### src/rtl/button_event_resp.sv
// button_event_resp: five push-buttons -> synchronizer -> debouncer -> press
// events, with a small register window (LEVEL, EVENT W1C, COUNT, MASK).
// Optional feature macro BTN_IRQ_EN: builds the MASK register and a registered
// irq = |(EVENT & MASK). Without it MASK reads 0 and irq is tied low.
module button_event_resp #(
  parameter int DEB_CYCLES = 20000
) (
  input  logic        clk,
  input  logic        rst,
  input  logic [4:0]  btn,
  input  logic [31:0] addr,
  input  logic        we,
  input  logic [31:0] wdata,
  output logic [31:0] rdata,
  output logic        irq
);

  // Counter only has to reach DEB_CYCLES-1; the flip happens on that edge.
  localparam int CNT_W = (DEB_CYCLES > 1) ? $clog2(DEB_CYCLES) : 1;
  localparam logic [CNT_W-1:0] CNT_LAST = CNT_W'(DEB_CYCLES - 1);

  typedef enum logic [1:0] {
    REG_LEVEL = 2'd0,
    REG_EVENT = 2'd1,
    REG_COUNT = 2'd2,
    REG_MASK  = 2'd3
  } reg_sel_e;

  logic [4:0]       sync1_q, sync2_q;
  logic [CNT_W-1:0] deb_cnt_q [5];
  logic [CNT_W-1:0] deb_cnt_d [5];
  logic [4:0]       level_q, level_d;
  logic [4:0]       press;
  logic [2:0]       n_press;
  logic [4:0]       flags_q, flags_d;
  logic [15:0]      count_q, count_d;
  logic [4:0]       mask_rd;
  reg_sel_e         sel;
  logic             wr_event, wr_count;
  logic             unused_bits;

  assign sel      = reg_sel_e'(addr[3:2]);
  assign wr_event = we && (sel == REG_EVENT);
  assign wr_count = we && (sel == REG_COUNT);

  // Only addr[3:2] and wdata[4:0] carry meaning for this block.
  assign unused_bits = ^{addr[31:4], addr[1:0], wdata[31:5]};

  // Two-flop synchronizer: nothing downstream ever sees the raw pins.
  always_ff @(posedge clk) begin
    // NOTE: non-blocking assignments make every flop sample pre-edge values, so
    // sync2_q gets the old sync1_q no matter how the statements are ordered.
    if (rst) begin
      sync1_q <= '0;
      sync2_q <= '0;
    end else begin
      sync1_q <= btn;
      sync2_q <= sync1_q;
    end
  end

  // Debounce next state: a level flips once its input has disagreed for DEB_CYCLES cycles.
  always_comb begin
    // NOTE: defaults first, so no path through the loop leaves an output
    // unassigned and no latch is inferred.
    level_d = level_q;
    for (int i = 0; i < 5; i++) begin
      deb_cnt_d[i] = '0;
      if (sync2_q[i] != level_q[i]) begin
        if (deb_cnt_q[i] == CNT_LAST) begin
          level_d[i] = ~level_q[i];
        end else begin
          deb_cnt_d[i] = deb_cnt_q[i] + CNT_W'(1);
        end
      end
    end
  end

  // A press is the cycle in which a debounced level is about to rise.
  assign press = level_d & ~level_q;

  // Number of simultaneous presses (0..5) feeding COUNT.
  always_comb begin
    n_press = '0;
    for (int i = 0; i < 5; i++) begin
      n_press = n_press + {2'b00, press[i]};
    end
  end

  // Flag/counter next state: new presses beat a same-cycle W1C, a COUNT write restarts from this cycle's presses.
  always_comb begin
    flags_d = (flags_q & ~(wr_event ? wdata[4:0] : 5'b0)) | press;
    count_d = wr_count ? {13'b0, n_press} : count_q + {13'b0, n_press};
  end

  // Debounce counters, debounced levels, event flags and press counter.
  always_ff @(posedge clk) begin
    if (rst) begin
      // NOTE: the counter array is only five small registers, not a RAM; it is
      // cleared so a partial count never survives reset into a spurious press.
      for (int i = 0; i < 5; i++) deb_cnt_q[i] <= '0;
      level_q <= '0;
      flags_q <= '0;
      count_q <= '0;
    end else begin
      for (int i = 0; i < 5; i++) deb_cnt_q[i] <= deb_cnt_d[i];
      level_q <= level_d;
      flags_q <= flags_d;
      count_q <= count_d;
    end
  end

`ifdef BTN_IRQ_EN
  logic [4:0] mask_q;
  logic       irq_q;
  logic       wr_mask;

  assign wr_mask = we && (sel == REG_MASK);

  // Mask register and interrupt, one cycle behind any flag or mask change.
  always_ff @(posedge clk) begin
    if (rst) begin
      mask_q <= '0;
      irq_q  <= 1'b0;
    end else begin
      if (wr_mask) mask_q <= wdata[4:0];
      irq_q <= |(flags_q & mask_q);
    end
  end

  assign mask_rd = mask_q;
  assign irq     = irq_q;
`else
  assign mask_rd = '0;
  assign irq     = 1'b0;
`endif

  // Zero-latency read mux; everything reads 0 while reset is held.
  always_comb begin
    rdata = '0;
    if (!rst) begin
      case (sel)
        REG_LEVEL: rdata = {27'b0, level_q};
        REG_EVENT: rdata = {27'b0, flags_q};
        REG_COUNT: rdata = {16'b0, count_q};
        REG_MASK:  rdata = {27'b0, mask_rd};
        default:   rdata = '0;
      endcase
    end
  end

endmodule

### config.mk
export PLATFORM = ihp-sg13g2
export DESIGN_NAME = button_event_resp
export DESIGN_NICKNAME = d
export VERILOG_FILES = /design/src/rtl/button_event_resp.sv
export SDC_FILE = /design/constraint.sdc
export NUM_CORES = 1
export LEC_CHECK = 0
export BUFFER_PORTS_ARGS = -buffer_cell sg13g2_buf_2
export CAP_MARGIN = 20
export CORE_ASPECT_RATIO = 0.7
export CORE_MARGIN = 20
export CORE_UTILIZATION = 50
export DETAILED_ROUTE_END_ITERATION = 10
export PLACE_DENSITY = 0.73
export SLEW_MARGIN = 20
export SYNTH_ARGS = -nofsm -noshare
export SYNTH_HDL_FRONTEND = slang
export SYNTH_SLANG_ARGS = --single-unit
### constraint.sdc
create_clock -name clk -period 2.6 [get_ports clk]
set_input_delay 0.26 -clock clk [delete_from_list [all_inputs] [get_ports clk]]
set_output_delay 0.26 -clock clk [all_outputs]
set_load 0.005 [all_outputs]
Word-level counts from Yosys, hierarchy flattened. Memory sizes are Yosys's and may differ from the RTL's. Cells that the tools add are included.

Output and inout port bits: 33. Register bits after elaboration: 36. Input port bits: 72. Word-level logic and storage cells: 81. Memories: 1. RAM bits: 75.

$add $sub $neg: 10. Muxes and demuxes: 32. Equality and inequality tests: 13. Bitwise logic cells: 15. Reductions and logical operators: 4.

Memories: deb_cnt_q (depth 5, bits a word 15, read ports 5, clocked after Yosys merged registers in 0, wr ports 5, RTL line 30) `logic [CNT_W-1:0] deb_cnt_q [5];`.

Operators with widths (number): 2-to-1 mux 15 bit (15); case mux 32 bit (4 select lines) (1); adder 15 x 1 -> 15 bit, second input constant (5); == test 15 bit, second input constant (5); 2-to-1 mux 32 bit (1); adder 16 x 3 -> 16 bit (1); 2-to-1 mux 1 bit (13); bitwise AND 5 bit (2); NOT 5 bit (2); adder 3 x 1 -> 3 bit (2); 2-to-1 mux 5 bit (1); != test 1 bit (5); NOT 1 bit (5); OR 1 bit (5); OR 5 bit (1); == test 2 bit, second input constant (2); adder 2 x 1 -> 3 bit (1); 2-to-1 mux 3 bit (1); adder 1 x 1 -> 2 bit (1); == test 2 x 1 -> 1 bit, second input constant (1); logical AND 1 bit (2); logical NOT 2 bit (1); OR reduction 2 bit (1).

Depth between registers and ports, before layout. Gate-level depths: netlist of run 1. An unclocked memory read counts as a cell.

Depth after elaboration: 11. Depth in mapped cells: 16. Gate-level depth less buffers: 10.

Worst setup path before layout of run 1. OpenSTA, ideal clock, no wires.

Kind: register to register. Start: mem deb_cnt_q[0][45] (netlist bit). End: reg count_q[4]. Buffers on the path: 4. Data required time: 2482 ps. Arrival time: 1957 ps. Period minus slack after synthesis: 2075 ps. Cell stages (with the launch flop): 15. Setup time: 118 ps. Slack: 525 ps. Cells stage by stage: dfrbpq_1 -> nand4_1 -> or3_1 -> nor4_2 -> xor2_1 -> xnor2_1 -> buf_8 -> mux2_2 -> nand3_1 -> buf_4 -> and4_1 -> buf_8 -> buf_16 -> nor2_2 -> mux2_1.

RTL lines: start, declared (RTL line 30); end signal, assigned (RTL line 109) `count_q <= count_d;`; end, declared (RTL line 36) `logic [15:0] count_q, count_d;`.

==> results of run 1 <==
[layout by cell type, fill, tap and decap left out, types with 4 or more instances in the layout]
cell	n
nor2_1	113
dfrbpq_1	111
tiehi	111
nand2_1	47
xnor2_1	43
and2_1	38
xor2_1	37
nand3_1	31
buf_2	31
inv_1	30
buf_1	30
o21ai_1	22
nand4_1	20
nor2b_1	18
tielo	17
buf_16	16
nor3_1	14
mux2_1	12
nand2b_1	11
a21oi_1	11
nor4_1	9
and3_1	8
a22oi_1	5
and4_1	5
or4_1	4
[critical path: stages, from the launching register on]
cell and delay [ns]:
dfrbpq_1 0.21, and3_1 0.21, and4_1 0.19, and4_2 0.25, xor2_1 0.14, xnor2_1 0.11, buf_2 0.13, buf_1 0.09
nor4_1 0.16, o21ai_1 0.11, and4_1 0.15, buf_1 0.16, or4_2 0.25, o21ai_1 0.05
[area by class of cell]
class | instances | share of cell area [%]
sequential | 111 | 43.45
clock inverter | 1 | 0.04350
clock buffer | 17 | 5.988
tie | 128 | 7.424
inverter | 29 | 1.261
multi-input combinational | 466 | 37.84
timing repair buffer | 61 | 3.987
[timing repair]
action	CTS	global route
setup buffers	0	4
setup endpoints to repair	0	8
hold endpoints to repair	0	0
[metrics by stage]
step | instance area, um2 | hold WS, ns | instances
floorplan | 11890 | 0.2464 | 788
finish | 12510 | 0.1110 | 813
global route | 12510 | 0.07823 | 813
CTS | 12480 | 0.09376 | 809
detailed placement | 11730 | 0.2499 | 791
global placement | 11730 | 0.2483 | 791
[where the power goes]
part           switching (uW)  internal, uW
clock network             475           922
logic                    50.2          17.4
registers                3.30          2320
[worst paths after layout]
check,startpoint,endpoint,slack (ns),cells past startpoint
max,deb_cnt_q[0][39],count_q[5],0.26,13
min,btn[2],sync1_q[2],0.11,2
max reg2reg,deb_cnt_q[0][39],count_q[5],0.26,13
min reg2reg,sync1_q[4],sync2_q[4],0.25,1
[per-layer routing]
layer,global-route usage (%),part of all wire (%),vias up
Metal1,-,-,2417
Metal2,17.15,56,1948
Metal5,0,0.078,-
Metal4,0.1794,3.2,2
Metal3,9.882,40,111
[flip-flops by register name (all words and copies together) (netlist names)]
name,count
sync2_q,5
level_q,5
sync1_q,5
deb_cnt_q,75
flags_q,5
count_q,16
[logic make-up after synthesis]
family / Yosys count / share of synthesized area (%)
AND/OR/NAND/NOR: 330 / 26.42
flip-flops: 111 / 49.55
buffers and inverters: 83 / 7.175
XOR/XNOR: 80 / 10.58
AO/OA/AOI/OAI: 41 / 3.619
multiplexers: 15 / 2.529
other: 2 / 0.1323
==> results.ini, run 1 <==
[grt]
gr-usage-all-layers_pct = 6.559
grt_first_pass_wirelength_mm = 27.53
first_global_vias = 4588
grt_max_degree = 17
antenna_found_initial = 0
overflow = 0

[timing]
min_period_over_period_pct = 89.95
fin_skew_ns = 0.006071
clock.fmax_mhz = 427.6
maxSlewViolCount = 0
setup_viol = 0
fin_crit_ns = 2.339
worst_pin_slew_ns = 0.3373
slew_headroom_pct = 86.55
hold_viol = 0
fin_setup_tns_ns = 0
fin_ws_ns = 0.2613
rsz0062_at_grt = no
drv_fanout = 1

[detailed_routing]
drtIter0Drc = 224
wl_metal4_um = 540
wl_metal3_mm = 6.747
drt_wl_total_mm = 16.75
drt-pass1-iter-count = 4
wire_per_inst_um = 20.60
viasPerCell = 5.508
drt-metal2-wl_mm = 9.450
vias = 4478
drc = 0
ant_nets = 0

[clock_tree]
path_clk_slew_ns = 0.03
ctsResizeCount = 0
cts_buffers = 17
root_buffer = buf_8
clk_latency_ns = 0.30
cts-hold-fix-buffers = 0
cts_max_level = 4
cts_buffer_depth = 2
cts_tree = built
cts.sinks = 111

[floorplanning]
std_cell_rows = 32
fp.dieH_um = 164.0
dieArea_mm2 = 0.03559
fp.coreArea_mm2 = 0.02137
tap_cells = 0
io_pins = 105
chipWidth_um = 217.1
start_util_pct = 51.37

[placed_design]
dpl.hpwl_mm = 12.88
gp_congestion = 0.4956
port_buffers = 30
dp_worst_setup_slack_ns = 0.1967

[critical_path]
end_kind = flip-flop
start_kind = flip-flop
critPathMaxFanout = 8
worstSetupPathType = flip-flop to flip-flop
arrival_ns = 2.51
cp.required_ns = 2.77

[final_layout]
antenna_cells = 0
utilization_pct = 58.57
area_growth_pct = 14.02
fin_nets = 886
fillCellCount = 1122
drive_above_1_share_pct = 7.380
multi_input_area_mm2 = 0.004736
ff_latch_area_mm2 = 0.005438

[logic_synthesis]
yosysTopAreaCellShare_pct = 49.55
ys_types = 36
synthTopCellsByCount = nor2_1 (113), dfrbpq_1 (111), nand2_1 (47)
yosys_register_bits = 111
yosys-top-cells-area = dfrbpq_1 (50%), nor2_1 (7.5%), xnor2_1 (5.7%)
syn_area_mm2 = 0.01098
synth_most_common_cell = nor2_1
synth_warnings = 2
post-synth-top-area-cell = dfrbpq_1
synth_cells = 662
syn_area_per_cell_um2 = 16.58
synth-main-ff-cell = dfrbpq_1
seq_area_frac_synth_pct = 49.55

[power_and_ir_drop]
p_per_area_mw_per_mm2 = 302.8
power_uw = 3789
irDropWorstVdd_uv = 3699
leakage_uw = 0.6133

[run_status]
status = finished, violations left
violations = fanout limit

[run]
maxCapViolCount = 0

[worst_hold_path]
hold_path.class = input port to flip-flop

Power figures use the tool's default switching activity.
==> run 2: changes to the inputs <==
--- a/config.mk
+++ b/config.mk
@@ -11,7 +11,8 @@
 export CORE_MARGIN = 20
 export CORE_UTILIZATION = 50
 export DETAILED_ROUTE_END_ITERATION = 10
-export PLACE_DENSITY = 0.73
+export PLACE_DENSITY_LB_ADDON = 0.08
+export REMOVE_ABC_BUFFERS = 1
 export SLEW_MARGIN = 20
 export SYNTH_ARGS = -nofsm -noshare
 export SYNTH_HDL_FRONTEND = slang
==> constraint.sdc (replaced) <==
create_clock -name clk -period 2.6 [get_ports clk]
set_input_delay 0.13 -clock clk [delete_from_list [all_inputs] [get_ports clk]]
set_output_delay 0.13 -clock clk [all_outputs]
set_load 0.005 [all_outputs]
==> run 2 against run 1 <==
Compared with the run above:
- the run still ends with fanout limit unresolved
- register-to-register slack improved by 0.07 ns
- combinational power up 6.9%
- die area unchanged
- first-iteration DRC count fell by 29%
- critical endpoint is now count_q[11]
- largest cell class unchanged
- clock skew is essentially flat
- total power hardly changed
- via count down 3.6%
- global-route usage down 0.24 points
- core utilization up 0.38 points
- sequential power barely moved
==> results.ini, run 2 (synthesized netlist as in run 1, its figures left out) <==
[floorplanning]
fp.dieH_um = 164.0  ; unchanged
start_util_pct = 51.37  ; unchanged
dieArea_mm2 = 0.03559  ; unchanged
io_pins = 105  ; unchanged
tap_cells = 0  ; unchanged
std_cell_rows = 32  ; unchanged
chipWidth_um = 217.1  ; unchanged
fp.coreArea_mm2 = 0.02137  ; unchanged

[power_and_ir_drop]
leakage_uw = 0.6085  ; -0.78%
p_per_area_mw_per_mm2 = 301.0  ; -0.58%
irDropWorstVdd_uv = 6920  ; +87%
power_uw = 3792  ; about the same

[placed_design]
dp_worst_setup_slack_ns = 0.2331  ; +0.03644 ns
gp_congestion = 0.4951  ; -0.10%
port_buffers = 30  ; unchanged
dpl.hpwl_mm = 12.29  ; -4.6%
placed_area_mm2 = 0.01174  ; about the same

[timing]
fin_skew_ns = 0.006239  ; +0.0001678 ns
rsz0062_at_grt = no
maxSlewViolCount = 0  ; unchanged
min_period_over_period_pct = 87.45  ; -2.5 points
clock.fmax_mhz = 439.8  ; +2.9%
worst_pin_slew_ns = 0.3357  ; -0.001650 ns
fin_setup_tns_ns = 0  ; unchanged
hold_viol = 0  ; unchanged
fin_crit_ns = 2.274  ; -0.06503 ns
setup_viol = 0  ; unchanged
slew_headroom_pct = 86.61  ; about the same
drv_fanout = 1  ; unchanged
fin_ws_ns = 0.3263  ; +0.06503 ns

[detailed_routing]
drtIter0Drc = 158  ; -29%
drt_wl_total_mm = 15.87  ; -5.3%
drt-pass1-iter-count = 4  ; unchanged
ant_nets = 0  ; unchanged
drc = 0  ; unchanged
wire_per_inst_um = 19.40  ; -5.9%
viasPerCell = 5.279  ; -4.2%
vias = 4318  ; -3.6%

[critical_path]
reg2regPathDepth = 12  ; -1
start_kind = flip-flop
critPathMaxFanout = 6  ; -2
reg2reg_slack_ns = 0.33  ; +0.07 ns
end_kind = flip-flop
timing.rr.start = deb_cnt_q[0][39]
crit_chain = and3_1 -> and4_1 -> and4_2 -> xor2_1 -> xnor2_1 -> buf_1 -> xnor2_1 -> a221oi_1 -> buf_2 -> nor2b_1 -> a221oi_1 -> mux2_1
critPathMaxStageDelay_ns = 0.24  ; about the same
arrival_ns = 2.46  ; -0.05 ns
cp-startpoint = deb_cnt_q[0][39]
cp.required_ns = 2.78  ; about the same
worstSetupPathType = flip-flop to flip-flop
slowest_stage = and4_2

[final_layout]
ff_latch_area_mm2 = 0.005438  ; unchanged
final_common_cell = nor2_1
area_growth_pct = 14.76
largest_register_ffs = 75  ; unchanged
layout_common_cells = nor2_1 (113), dfrbpq_1 (111), tiehi (111)
multi_input_area_mm2 = 0.004736  ; unchanged
top_register = deb_cnt_q
antenna_cells = 0  ; unchanged
fin_nets = 891  ; +0.56%
drive_above_1_share_pct = 7.335  ; -0.045 points
fillCellCount = 1128  ; +0.53%
final_area_mm2 = 0.01260  ; +0.65%
reg_top3 = deb_cnt_q x75, count_q x16

[grt]
gr-usage-all-layers_pct = 6.317  ; -0.24 points
first_global_vias = 4552  ; -0.78%
antenna_found_initial = 0  ; unchanged
grt_first_pass_wirelength_mm = 26.65  ; -3.2%
overflow = 0  ; unchanged
grt_max_degree = 17  ; unchanged

[clock_tree]
cts_buffers = 17  ; unchanged
clk_latency_ns = 0.30  ; about the same
cts_buffer_depth = 2  ; unchanged
cts.sinks = 111  ; unchanged
root_buffer = buf_8
path_clk_slew_ns = 0.03  ; about the same
cts_max_level = 4  ; unchanged
ctsResizeCount = 0  ; unchanged
cts_tree = built

[run_status]
violations = fanout limit
status = finished, violations left

[worst_hold_path]
holdPathStages = 4  ; +2
hold_path.class = input port to flip-flop
hold_path.startpoint = wdata[0]

[run]
maxCapViolCount = 0  ; unchanged

==> run 2: changes by cell type in the layout (fill, tap and decap cells not counted), sizes merged <==
| cell | previous run | this run |
|---|---|---|
| dlygate4sd3 | 0 | 5 |
==> run 2: cell type report <==
| cell class | instances | area share (%) |
|---|---|---|
| tie | 128 | 7.375 |
| inverter | 29 | 1.253 |
| clock inverter | 1 | 0.04322 |
| sequential | 111 | 43.17 |
| clock buffer | 17 | 5.949 |
| multi-input combinational | 466 | 37.60 |
| timing repair buffer | 66 | 4.610 |
==> run 2: metal layers <==
metal	vias to the layer above	wire, um	track usage [%]
Metal1	2423	-	-
Metal2	1851	8864	16.16
Metal3	38	6871	9.910
Metal4	6	117	0
Metal5	-	12	0
==> run 2: critical path, delay by kind of cell, from the launching register on <==
kind            cells  cell delay [ns]
compound gates      2             0.28
xor+xnor            3             0.50
buf+inv             2             0.31
flops               1             0.21
mux                 1             0.20
simple gates        4             0.66
==> run 2: metrics by stage <==
step           std cells  utilization, %  hold WS [ns]
2_1_floorplan        734               -        0.1827
3_3_place_gp         792           54.93        0.2490
3_5_place_dp         792           54.93        0.2489
4_1_cts              814           58.76      0.002746
5_1_grt              818           58.95       0.09608
6_report             818           58.95       0.09927
==> run 2: final timing paths <==
| check | to |
|---|---|
| worst max-delay path | count_q[11] |
| worst min-delay path | flags_q[0] |
| worst max register to register | count_q[11] |
| worst min register to register | sync2_q[4] |
==> run 2: power breakdown <==
part,internal [uW],total (uW),switching (uW)
clock,922,1400,473
sequential,2320,2320,3.30
combinational,21.5,72.4,50.8
==> run 2: what timing repair did <==
item	4_1_cts	5_1_grt
endpoints found under the setup margin	0	1
hold buffers	4	1
setup buffers	0	3
hold endpoints to repair	4	1
==> run 3: changes to the inputs <==
--- a/config.mk
+++ b/config.mk
@@ -5,12 +5,12 @@
 export SDC_FILE = /design/constraint.sdc
 export NUM_CORES = 1
 export LEC_CHECK = 0
-export BUFFER_PORTS_ARGS = -buffer_cell sg13g2_buf_2
 export CAP_MARGIN = 20
 export CORE_ASPECT_RATIO = 0.7
 export CORE_MARGIN = 20
 export CORE_UTILIZATION = 50
 export DETAILED_ROUTE_END_ITERATION = 10
+export DONT_BUFFER_PORTS = 1
 export PLACE_DENSITY_LB_ADDON = 0.08
 export REMOVE_ABC_BUFFERS = 1
 export SLEW_MARGIN = 20
==> run 3 against run 2 <==
Compared with the run above:
- the flow still finishes with violations (fanout limit)
- critical path depth decreased by 1
- wire length increased by 0.55%
- count of clock-buffer cells in the layout unchanged
- clock skew about the same
- combinational power decreased by 12%
- register-to-register slack got worse by 0.04 ns
- final cell count decreased by 4.0%
- largest power group unchanged
- first-iteration DRC count increased by 7.0%
- core utilization decreased by 1.3 points
==> results.ini, run 3 (synthesized netlist as in run 1, its figures left out) <==
[detailed_routing]
drt-metal2-wl_mm = 8.604  ; -2.9%
viasPerCell = 5.409  ; +2.5%
drc = 0  ; unchanged
vias = 4246  ; -1.7%
wl_metal4_um = 308  ; +160%
wire_per_inst_um = 20.32  ; +4.8%
drtIter0Drc = 169  ; +7.0%
drt-pass1-iter-count = 4  ; unchanged
wl_metal3_mm = 7.027  ; +2.3%
drt_wl_total_mm = 15.95  ; +0.55%
ant_nets = 0  ; unchanged

[power_and_ir_drop]
p_per_area_mw_per_mm2 = 306.8  ; +1.9%
leakage_uw = 0.6225  ; +2.3%
irDropWorstVdd_uv = 3013  ; -56%

[timing]
fin_crit_ns = 2.316  ; +0.04216 ns
slew_headroom_pct = 86.60  ; about the same
hold_viol = 0  ; unchanged
worst_pin_slew_ns = 0.3360  ; +0.0003695 ns
fin_setup_tns_ns = 0  ; unchanged
min_period_over_period_pct = 89.07  ; +1.6 points
fin_skew_ns = 0.005991  ; -0.0002486 ns
clock.fmax_mhz = 431.8  ; -1.8%
maxSlewViolCount = 0  ; unchanged
rsz0062_at_grt = no
setup_viol = 0  ; unchanged
drv_fanout = 1  ; unchanged
fin_ws_ns = 0.2842  ; -0.04216 ns

[clock_tree]
clk_latency_ns = 0.30  ; about the same
path_clk_slew_ns = 0.03  ; about the same
cts_tree = built
ctsResizeCount = 0  ; unchanged
root_buffer = buf_8
cts.sinks = 111  ; unchanged
cts_max_level = 4  ; unchanged
cts_buffers = 17  ; unchanged
cts_buffer_depth = 2  ; unchanged

[grt]
gr-usage-all-layers_pct = 6.243  ; -0.074 points
overflow = 0  ; unchanged
first_global_vias = 4429  ; -2.7%
antenna_found_initial = 1  ; +1
grt_first_pass_wirelength_mm = 26.31  ; -1.3%
grt_max_degree = 22  ; +5

[critical_path]
critPathTopFamily = simple AND/OR/NAND/NOR gates
end_kind = flip-flop
critPathMaxFanout = 6  ; unchanged
critPathMaxStageDelay_ns = 0.25  ; about the same
worstSetupPathType = flip-flop to flip-flop
crit_path_frequent_cell = a221oi_1
path_buf_inv = 1  ; -1
cp.required_ns = 2.78  ; about the same
start_kind = flip-flop
crit_chain = nor4_1 -> nand4_1 -> nor4_2 -> xor2_1 -> xnor2_1 -> buf_2 -> mux2_2 -> a221oi_1 -> nor2b_1 -> a221oi_1 -> mux2_1
arrival_ns = 2.49  ; +0.03 ns
slowest_stage = nor4_1

[final_layout]
final_area_mm2 = 0.01231  ; -2.3%
largest_register_ffs = 75  ; unchanged
utilization_pct = 57.62  ; -1.3 points
final_common_cell = nor2_1
drive_above_1_share_pct = 3.822  ; -3.5 points
multi_input_area_mm2 = 0.004736  ; unchanged
ff_latch_area_mm2 = 0.005438  ; unchanged
fin_nets = 858  ; -3.7%
reg_top3 = deb_cnt_q x75, count_q x16
area_growth_pct = 12.17
top_register = deb_cnt_q
layout_common_cells = nor2_1 (113), dfrbpq_1 (111), tiehi (111)
antenna_cells = 0  ; unchanged
fillCellCount = 1131  ; +0.27%

[run]
maxCapViolCount = 0  ; unchanged

[floorplanning]
dieArea_mm2 = 0.03559  ; unchanged
fp.dieH_um = 164.0  ; unchanged
tap_cells = 0  ; unchanged
std_cell_rows = 32  ; unchanged
fp.coreArea_mm2 = 0.02137  ; unchanged
io_pins = 105  ; unchanged
start_util_pct = 51.37  ; unchanged
chipWidth_um = 217.1  ; unchanged

[placed_design]
gp_congestion = 0.4947  ; about the same
dp_worst_setup_slack_ns = 0.1470  ; -0.08611 ns
placed_area_mm2 = 0.01142  ; -2.7%
dpl.hpwl_mm = 12.13  ; -1.3%
port_buffers = 0  ; -100%

[run_status]
status = finished, violations left
violations = fanout limit

[worst_hold_path]
hold_path.class = input port to flip-flop

run 3: cell count changes in the layout (fill, tap and decap cells not counted):
cell           before  now
dlygate4sd3_1       5    6
buf_2              31    1
buf_1              30   26
run 3: tightest hold or removal path, delay by kind of cell:
| family | cells | cell delay, ns |
|---|---|---|
| buf+inv | 1 | 0.02 |
| compound gates | 2 | 0.14 |
run 3: area by class of cell:
type,instances,area share [%]
inverter,29,1.282
tie,128,7.546
clock inverter,1,0.04422
multi-input combinational,466,38.47
clock buffer,17,6.087
sequential,111,44.17
timing repair buffer,33,2.402
run 3: what timing repair did:
| item | 4_1_cts | 5_1_grt |
|---|---|---|
| setup endpoints to repair | 0 | 4 |
| setup buffers | 0 | 2 |
| hold endpoints to repair | 21 | 0 |
| hold buffers | 6 | 0 |
run 3: worst paths after layout:
| kind | start | to | slack [ns] | depth (start not counted) |
|---|---|---|---|---|
| min | wdata[0] | flags_q[0] | 0.03 | 3 |
| max | deb_cnt_q[0][57] | count_q[11] | 0.28 | 11 |
| max reg2reg | deb_cnt_q[0][57] | count_q[11] | 0.28 | 11 |
| min reg2reg | sync1_q[2] | sync2_q[2] | 0.26 | 1 |
run 3: per-stage QoR:
stage | cells | hold WS, ns | power [uW]
after floorplan | 734 | 0.1827 | 2384
after global placement | 756 | 0.1960 | 2394
after detailed placement | 756 | 0.1967 | 2395
after CTS | 780 | 0.01223 | 3808
after global routing | 785 | 0.03038 | 3880
final | 785 | 0.02815 | 3777
run 3: where the power goes:
group	internal [uW]	total (uW)	switching, uW
combinational	16.6	63.9	47.2
clock	922	1390	467
sequential	2320	2320	3.33
total	3260	3780	518
run 3: per-layer routing:
layer	track usage [%]	part of all wire [%]
Metal5	0	0.088
Metal4	0.2691	1.9
Metal3	9.844	44
Metal2	15.63	54
